==> config.mk <==
export PLATFORM = asap7
export DESIGN_NAME = fir_out_buffer
export DESIGN_NICKNAME = d
export VERILOG_FILES = /design/src/rtl/fir_pkg.sv /design/src/rtl/fir_buf_mem.sv /design/src/rtl/fir_out_buffer.sv
export SDC_FILE = /design/constraint.sdc
export NUM_CORES = 1
export LEC_CHECK = 0
export BUFFER_PORTS_ARGS = -buffer_cell BUFx2_ASAP7_75t_R
export CORE_AREA = 1.2 1.2 15.5 11.5
export CORNER = TC
export DETAILED_ROUTE_END_ITERATION = 7
export DIE_AREA = 0 0 16.7 12.7
export PLACE_DENSITY = 0.81
export SYNTH_ARGS = -nofsm -noshare
export SYNTH_HDL_FRONTEND = slang
export SYNTH_SLANG_ARGS = --single-unit
==> constraint.sdc <==
# times in ps, capacitances in fF
create_clock -name CLK -period 615 [get_ports CLK]
set_clock_uncertainty 5 [all_clocks]
set_input_delay 30.75 -clock CLK [delete_from_list [all_inputs] [get_ports CLK]]
set_output_delay 30.75 -clock CLK [all_outputs]
set_load 2 [all_outputs]
==> src/rtl/fir_pkg.sv <==
// Shared FIR-path definitions: sample format and default buffering parameters.
package fir_pkg;

    localparam int SAMPLE_W       = 11;
    localparam int FIR_BUF_DEPTH  = 8;
    localparam int FIR_DROP_CNT_W = 8;

    typedef logic signed [SAMPLE_W-1:0] sample_t;

endpackage

==> src/rtl/fir_buf_mem.sv <==
// DEPTH x W register array: one synchronous write port, one asynchronous read port.
module fir_buf_mem #(
    parameter  int DEPTH = 8,
    parameter  int W     = 11,
    localparam int AW    = $clog2(DEPTH)
) (
    input  logic          clk,
    input  logic          we,
    input  logic [AW-1:0] waddr,
    input  logic [W-1:0]  wdata,
    input  logic [AW-1:0] raddr,
    output logic [W-1:0]  rdata
);

    logic [W-1:0] mem [DEPTH];

    // No reset on the array: contents are only observed through valid pointers.
    always_ff @(posedge clk) begin
        if (we) begin
            mem[waddr] <= wdata;
        end
    end

    assign rdata = mem[raddr];

endmodule

==> src/rtl/fir_out_buffer.sv <==
// Elastic FWFT output stage for the FIR: never stalls the filter, counts
// samples lost on overflow, re-issues data through a valid/ready handshake.
module fir_out_buffer
    import fir_pkg::*;
#(
    parameter  int W     = SAMPLE_W,
    parameter  int DEPTH = FIR_BUF_DEPTH,
    parameter  int CNT_W = FIR_DROP_CNT_W,
    localparam int PW    = $clog2(DEPTH),
    localparam int LW    = PW + 1
) (
    input  logic             CLK,
    input  logic             RST,
    input  logic [W-1:0]     DIN,
    input  logic             VIN,
    output logic [W-1:0]     DOUT,
    output logic             VOUT,
    input  logic             RDY,
    output logic [LW-1:0]    LEVEL,
    output logic             FULL,
    output logic             OVF,
    output logic [CNT_W-1:0] DROP_CNT
);

    logic [PW-1:0] wr_ptr;
    logic [PW-1:0] rd_ptr;
    logic [PW-1:0] rd_next;
    logic [LW-1:0] level;
    logic [LW-1:0] level_next;
    logic          push;
    logic          pop;
    logic          drop;
    logic [W-1:0]  mem_rdata;
    logic [W-1:0]  head_next;

    assign pop     = VOUT && RDY;
    assign push    = VIN && (!FULL || pop);
    assign drop    = VIN && FULL && !pop;
    assign rd_next = pop ? rd_ptr + PW'(1) : rd_ptr;

    assign LEVEL = level;
    assign FULL  = (level == LW'(DEPTH));

    fir_buf_mem #(
        .DEPTH (DEPTH),
        .W     (W)
    ) u_mem (
        .clk   (CLK),
        .we    (push),
        .waddr (wr_ptr),
        .wdata (DIN),
        .raddr (rd_next),
        .rdata (mem_rdata)
    );

    always_comb begin
        level_next = level;
        if (push && !pop) begin
            level_next = level + LW'(1);
        end else if (pop && !push) begin
            level_next = level - LW'(1);
        end
    end

    // The incoming sample becomes the new head when it lands on the slot
    // the read pointer is about to point at (empty, or level 1 with pop).
    always_comb begin
        head_next = mem_rdata;
        if (push && (wr_ptr == rd_next)) begin
            head_next = DIN;
        end
    end

    always_ff @(posedge CLK) begin
        if (RST) begin
            wr_ptr   <= '0;
            rd_ptr   <= '0;
            level    <= '0;
            VOUT     <= 1'b0;
            DOUT     <= '0;
            OVF      <= 1'b0;
            DROP_CNT <= '0;
        end else begin
            if (push) begin
                wr_ptr <= wr_ptr + PW'(1);
            end
            rd_ptr <= rd_next;
            level  <= level_next;
            VOUT   <= (level_next != '0);
            DOUT   <= (level_next != '0) ? head_next : '0;
            if (drop) begin
                OVF <= 1'b1;
                if (DROP_CNT != '1) begin
                    DROP_CNT <= DROP_CNT + CNT_W'(1);
                end
            end
        end
    end

endmodule

==> results of run 1 <==
==> report_power, final <==
part | switching, uW | leakage (uW) | internal, uW | total, uW
registers | 51.7 | 0.0268 | 342 | 394
clock network | 93.7 | 0.00893 | 199 | 292
logic | 135 | 0.0476 | 164 | 299
total | 280 | 0.0834 | 705 | 985
==> flip-flops by register name, summed over array words and instances, names as in the netlist <==
name / cells
VOUT: 1
DROP_CNT: 8
u_mem.mem: 88
OVF: 1
wr_ptr: 3
DOUT: 11
LEVEL: 4
rd_ptr: 3
==> placed cells by master, fill, tap and decap left out, drive strengths merged, types with 16 or more instances in the layout <==
| cell | count |
|---|---|
| OA21 | 124 |
| DFFHQN | 119 |
| BUF | 112 |
| NAND2 | 83 |
| AND3 | 54 |
| INV | 53 |
| OR3 | 31 |
| OA33 | 22 |
| AO21 | 20 |
| NOR2 | 16 |
==> area by class of cell <==
class	instances	area (um2)
flip-flops and latches	119	34.7
well taps	74	2.16
inverters	52	2.29
repair buffers	82	6.02
clock inverters	1	0.0729
clock buffers	30	5.95
multi-input cells	420	43.2
fillers	712	48.0
==> worst min-delay path, cell delays in order <==
cell and delay [ps]:
BUFx2 13, BUFx2 19, BUFx2 24, AO21x1 19, INVx1 7
==> synthesized netlist by cell type (all sizes together) (3+ instances only) <==
cell | n | area [um2]
OR4 | 4 | 0.408
OA33 | 22 | 3.21
OR2 | 3 | 0.262
OA21 | 124 | 12.7
OA211 | 5 | 0.583
AO22 | 12 | 1.57
AND3 | 54 | 4.74
NAND3 | 3 | 0.481
AOI21 | 12 | 1.40
AO21 | 20 | 1.75
OR3 | 31 | 2.74
BUF | 65 | 5.45
INV | 52 | 2.29
AND2 | 4 | 0.350
NOR2 | 16 | 1.40
XNOR2 | 5 | 0.802
AO211 | 3 | 0.700
OAI21 | 5 | 0.583
NAND2 | 83 | 7.26
DFFHQN | 119 | 34.7
==> metal layers <==
| metal | part of all wire (%) | wire (um) |
|---|---|---|
| M7 | 0 | 0 |
| M6 | 0.055 | 1 |
| M5 | 2.0 | 36 |
| M4 | 13 | 237 |
| M3 | 44 | 797 |
| M2 | 41 | 741 |
==> kinds of logic (layout without fill, tap and decap cells) <==
logic type	Yosys count	count (layout)	synth area share, %
and+or+nand+nor	204	204	21.4
xor gates and xnor gates	5	5	0.936
buffers and inverters	117	165	9.04
DFF	119	119	40.5
AOI/OAI and AO/OA	211	211	28.1
==> worst max-delay path by stage <==
stage | startpoint | end | slack [ps]
after floorplan | LEVEL[1] | u_mem.mem[7][2] | 302
after global placement | VOUT | DOUT[4] | 201
after detailed placement | VOUT | DOUT[5] | 194
after CTS | VOUT | DOUT[10] | 185
after global routing | VOUT | DOUT[10] | 164
final | VOUT | DOUT[10] | 172
==> metrics by stage <==
stage          total power, uW  utilization, %  hold slack [ps]  setup slack, ps  cells
6_report                   985            66.3             13.1              172    778
5_1_grt                   1010            66.3             12.3              164    778
4_1_cts                    982            66.3             12.0              185    778
3_5_place_dp               690            60.0             49.5              194    708
3_3_place_gp               687            60.0             48.3              201    708
2_1_floorplan              657               -             42.9              302    656
==> repair_timing <==
item / 4_1_cts / 5_1_grt
hold buffers: 39 / 0
hold endpoints to repair: 105 / 0
gates resized for setup: 0 / 0
==> impl_results.md, run 1 <==
* Worst setup path class: reg -> reg
* Most common flop cell mapped by yosys: DFFHQNx1
* Num rows at 37
* # Post-CTS Setup Buffers at 0
* GR M4 Demand/Resource at between 3 and 4%
* Vias per cell at between 7 and 8
* Vias in the first global route at 5473
* Hold EP: LEVEL[3]
* Share of cells above drive strength 1 at roughly 41%
* Pleak at around 0.083 uW
* CP max FO at 20
* Grt total ovfl at 0
* Slew Limit Fails at 0
* Clock net sink count at approximately 120
* Clock buffer depth at 2
* Final Critical Period at 443 ps
* Critical path arrival at about 500 ps
* PortBufs at 40
* Worst-Skew Late Latency at ~84 ps
* Register bit total from synthesis at roughly 120
* Die width at approximately 17 um
* Final Cycle Share at 72.1%
* Final HPWL from detailed placement at 1110 um
* Post-route cell area at 94.4 um2
* Initial Utilization at roughly three fifths
* Via count at 6082
* Hold Path Depth at 5
* CTS Root Buffer Type: BUFx4
* # IOs at 41
* CP Buf/Inv Count at 1
* First-pass GRT wire length at ~2800 um
* Maxcap violations at 0
* Initial DRC count at 219
* Initial DRT Pass Iterations at 4
* Nets at roughly 700
* Crit path depth at 6
* Seq/Total Area, Yosys at between 40% and 50%
* Reg2Reg Launch Point: VOUT
* HP Class: in -> reg
* Yosys cell types at 34
* Critical Path, Cell by Cell: INVx1 -> AND3x1 -> OR3x1 -> AOI221x1 -> AO22x1 -> AOI21x1
* Area Growth Syn to Fin at 10.2%
* Largest delay contributor family on the critical path: simple AND/OR/NAND/NOR gates
* Global routing usage on M2 at 26.1%
* Synthesized area per cell at ~0.13 um2
* Final hold vios at 0
* Global-route M3 utilization at 18.5%
* Core Area at about 140 um2
* CTS tree: done
* Async set or reset register ratio after synthesis at 0%
* Largest net degree at the start of global routing at 46
* CP Data Required Time at around 670 ps
* Htree depth at 4
* Post-Route WL at between 1500 and 2000 um
* Slowest-stage cell, CP: AND3x1
* CP Capture Type: flop
* Worst-path clk slew at approximately 14 ps
* Setup violators final at 0
* Post-place instance area at between 80 and 90 um2
* Routability Congestion at 0.575
* # DRC at 0
* Fmax at 2.26 GHz
* RSZ-0062 raised after global routing: false
* Worst Max-Slew Pin Slew at 229 ps
* PwrDens at 10400 nW/um2
* Worst Setup Start Kind: flop
* Hold wc startpoint: RST
* Reg2reg end: DOUT[10]
* Slew headroom at 28.6%
* YS warnings at 1
* Busiest metal layer after global routing: M2
* Die area at around 210 um2
* Max incr delay on CP at 96 ps
* Overall routing resource usage at around a tenth
* Mapped Nets at 671
* Reg2Reg Depth at 6
* Status: completed
* Routed Antenna Nets at 0
* WL per Instance at between 2 and 2.5 um
* Fin Setup TNS at 0 ps
* Total CTS buffers at 17
* Max IR drop VDD at slightly below 0.003 V
* Synth Instances at between 600 and 700
* Synthesized area at roughly 86 um2
* R2R Setup Slk at roughly 170 ps
* Chip height at roughly 13 um
* ANT cells at 0
No activity file was read; power rests on OpenSTA's default activity.
==> run 2, diff against run 1 <==
--- a/config.mk
+++ b/config.mk
@@ -5,12 +5,13 @@
 export SDC_FILE = /design/constraint.sdc
 export NUM_CORES = 1
 export LEC_CHECK = 0
+export ABC_AREA = 1
 export BUFFER_PORTS_ARGS = -buffer_cell BUFx2_ASAP7_75t_R
-export CORE_AREA = 1.2 1.2 15.5 11.5
+export CORE_AREA = 1.2 1.2 16.6 12.2
 export CORNER = TC
 export DETAILED_ROUTE_END_ITERATION = 7
-export DIE_AREA = 0 0 16.7 12.7
-export PLACE_DENSITY = 0.81
+export DIE_AREA = 0 0 17.8 13.4
+export PLACE_DENSITY = 0.8
 export SYNTH_ARGS = -nofsm -noshare
 export SYNTH_HDL_FRONTEND = slang
 export SYNTH_SLANG_ARGS = --single-unit
==> constraint.sdc (replaced) <==
# times in ps, capacitances in fF
create_clock -name CLK -period 420 [get_ports CLK]
set_clock_uncertainty 5 [all_clocks]
set_input_delay 21 -clock CLK [delete_from_list [all_inputs] [get_ports CLK]]
set_output_delay 21 -clock CLK [all_outputs]
set_load 2 [all_outputs]
==> impl_results.md, run 2 <==
* CP Data Required Time at between 400 and 500 ps
* Synth area leader: DFFHQNx1
* Maxcap violations at 0
* Routed Antenna Nets at 0
* Routed wl M4 at approximately 140 um
* # DRC at 0
* Clock buffer depth at 2
* Htree depth at 4
* Yosys cell types at 29
* Seq/Total Area, Yosys at a little over a third
* Most common cell in the synthesized netlist: INVx1
* Slew Limit Fails at 0
* Largest cells by area after synthesis: DFFHQNx1 35%, NOR2x1 9.9%, NAND2x1 7.5%, AO21x2 6.8%, AOI21x1 6.7%
* Largest family of logic cells by synthesized area: simple AND/OR/NAND/NOR gates
* Initial DRC count at about 100
* Initial Utilization at roughly three fifths
* Pleak at about 0.096 uW
* Non-filler cells, final at 932
* XOR/XNOR Fraction of Synth Area at under 10%
* M3 WL post-DR at between 800 and 900 um
* Final Power at roughly 1200 uW
* Most frequent cells in the layout: 122 x INVx1, 119 x DFFHQNx1, 112 x NOR2x1, 85 x NAND2x1, 66 x AO21x2
* ANT cells at 0
* Fmax at roughly 2.7 GHz
* CTS Root Buffer Type: BUFx4
* Placed Cells at approximately 890
* CP max FO at 22
* Total CTS buffers at 17
* Compound-Gate Fraction of Synth Area at between 20 and 25%
* Final hold vios at 0
* Final Cycle Share at between 80% and 90%
* HP Class: in -> reg
* Final HPWL from detailed placement at roughly 1300 um
* Largest register by flop count: u_mem.mem
* Vias per cell at a little under 7
* Max reg flops at slightly below 90
* Share of cells above drive strength 1 at 26.8%
* Mapped Nets at between 800 and 900
* WL per Instance at around 1.9 um
* # hold bufs at CTS at 13
* Grt total ovfl at 0
* CTS resizes at 0
* Die area at ~240 um2
* CTS tree: done
* # IOs at a little over 40
* Worst setup path class: reg -> reg
* Via count at 6410
* Initial DRT Pass Iterations at 4
* Fillers at between 800 and 900
* YS warnings at 1
* Synth Instances at between 700 and 800
* Footprint of the multi-input gates at roughly 53 um2
* Synth cell count leaders: 122 x INVx1, 119 x DFFHQNx1, 112 x NOR2x1, 85 x NAND2x1, 66 x AO21x2
* Simple-gate share of the synthesized area at 29.3%
* Core Area at about 170 um2
* RSZ-0062 raised after global routing: false
* Final Util at about two thirds
* PortBufs at 40
* Most common flop cell mapped by yosys: DFFHQNx1
* Num rows at 40
* Seq. cell area at 34.7 um2
* Die width at around 18 um
* Synthesized area at a little under 100 um2
* Worst-Skew Late Latency at 83 ps
* Chip height at about 13 um
* Top routing layer in use: M5
* Synthesized area per cell at around 0.12 um2
* Area share of fa/ha/maj cells after synthesis at 0%
* DRT M2 WL at around 740 um
* Register bit total from synthesis at ~120
* CP Capture Type: flop
* Slew headroom at 49.4%
* Commonest non-fill, non-tap cell in the layout: INVx1
* Largest net degree at the start of global routing at 24
* Status: completed
* Overall routing resource usage at between 9 and 10%
* Worst Max-Slew Pin Slew at about 160 ps
* Max IR drop VDD at approximately 0.0047 V
* Critical path arrival at between 400 and 500 ps
* Worst-path clk slew at about 14 ps
* Final Critical Period at 365 ps
* First-pass GRT wire length at around 3000 um
* Biggest regs: u_mem.mem (88), DOUT (11), DROP_CNT (8)
* # Post-CTS Setup Buffers at 0
* Nets at roughly 860
* Async set or reset register ratio after synthesis at 0%
* Vias in the first global route at approximately 6.0k
* Setup violators final at 0
* Clock net sink count at 119
* Worst Setup Start Kind: flop
* Yosys top cell area share at a little over a third
* PwrDens at approximately 11000 nW/um2
* Fin Setup TNS at 0 ps
* Post-Route WL at 1810 um
* Routability Congestion at slightly below 0.6
* Area Growth Syn to Fin at 8.92%
-- run 2: final timing paths --
path,from,end,slack [ps],cells after the start
max,rd_ptr[0],DOUT[6],55,10
min,DIN[2],DOUT[2],5,6
max reg2reg,rd_ptr[0],DOUT[6],55,10
min reg2reg,u_mem.mem[6][1],u_mem.mem[6][1],62,2
-- run 2: logic make-up after synthesis --
kind of cell / count (synthesis)
and+or+nand+nor: 277
AOI/OAI and AO/OA: 211
buffers and inverters: 182
DFF: 119
xor gates and xnor gates: 8
-- run 2: power breakdown --
| part | total [uW] | internal (uW) | switching (uW) |
|---|---|---|---|
| sequential | 476 | 451 | 25.1 |
| combinational | 331 | 132 | 199 |
| clock | 425 | 286 | 140 |
-- run 2: worst max-delay path, stage by stage, from the launching register on --
cell and delay, ps:
DFFHQNx1 85, NOR3x2 33, BUFx3 45, NOR2x1 18
BUFx3 50, NAND2x1 21, AOI21x1 16, OAI21x1 16
NAND2x1 19, OAI21x1 15, NOR2x2 11
-- run 2: per-layer routing --
layer  track usage [%]  vias to the layer above
M1                   -                     2570
M2                22.3                     3483
M3                19.4                      316
M4                2.46                       41
M5                2.51                        0
M6                   0                        0
M7                   0                        -
-- run 2: per-stage QoR --
stage / worst slack [ps] / instance area [um2] / hold WS, ps
after floorplan: 105 / 98.8 / 15.5
after global placement: 63.4 / 101 / 58.1
after detailed placement: 55.1 / 101 / 59.9
after CTS: 57.7 / 108 / 3.68
after global routing: 44.1 / 108 / 3.54
final: 55.5 / 108 / 5.32
-- run 2: area by class of cell --
cell class / instances / area share [%]
Tap cell: 80 / 2.17
Clock buffer: 29 / 5.39
Sequential cell: 119 / 32.2
Timing Repair Buffer: 67 / 4.78
Multi-Input combinational cell: 496 / 49.3
Clock inverter: 2 / 0.135
Inverter: 139 / 6.00
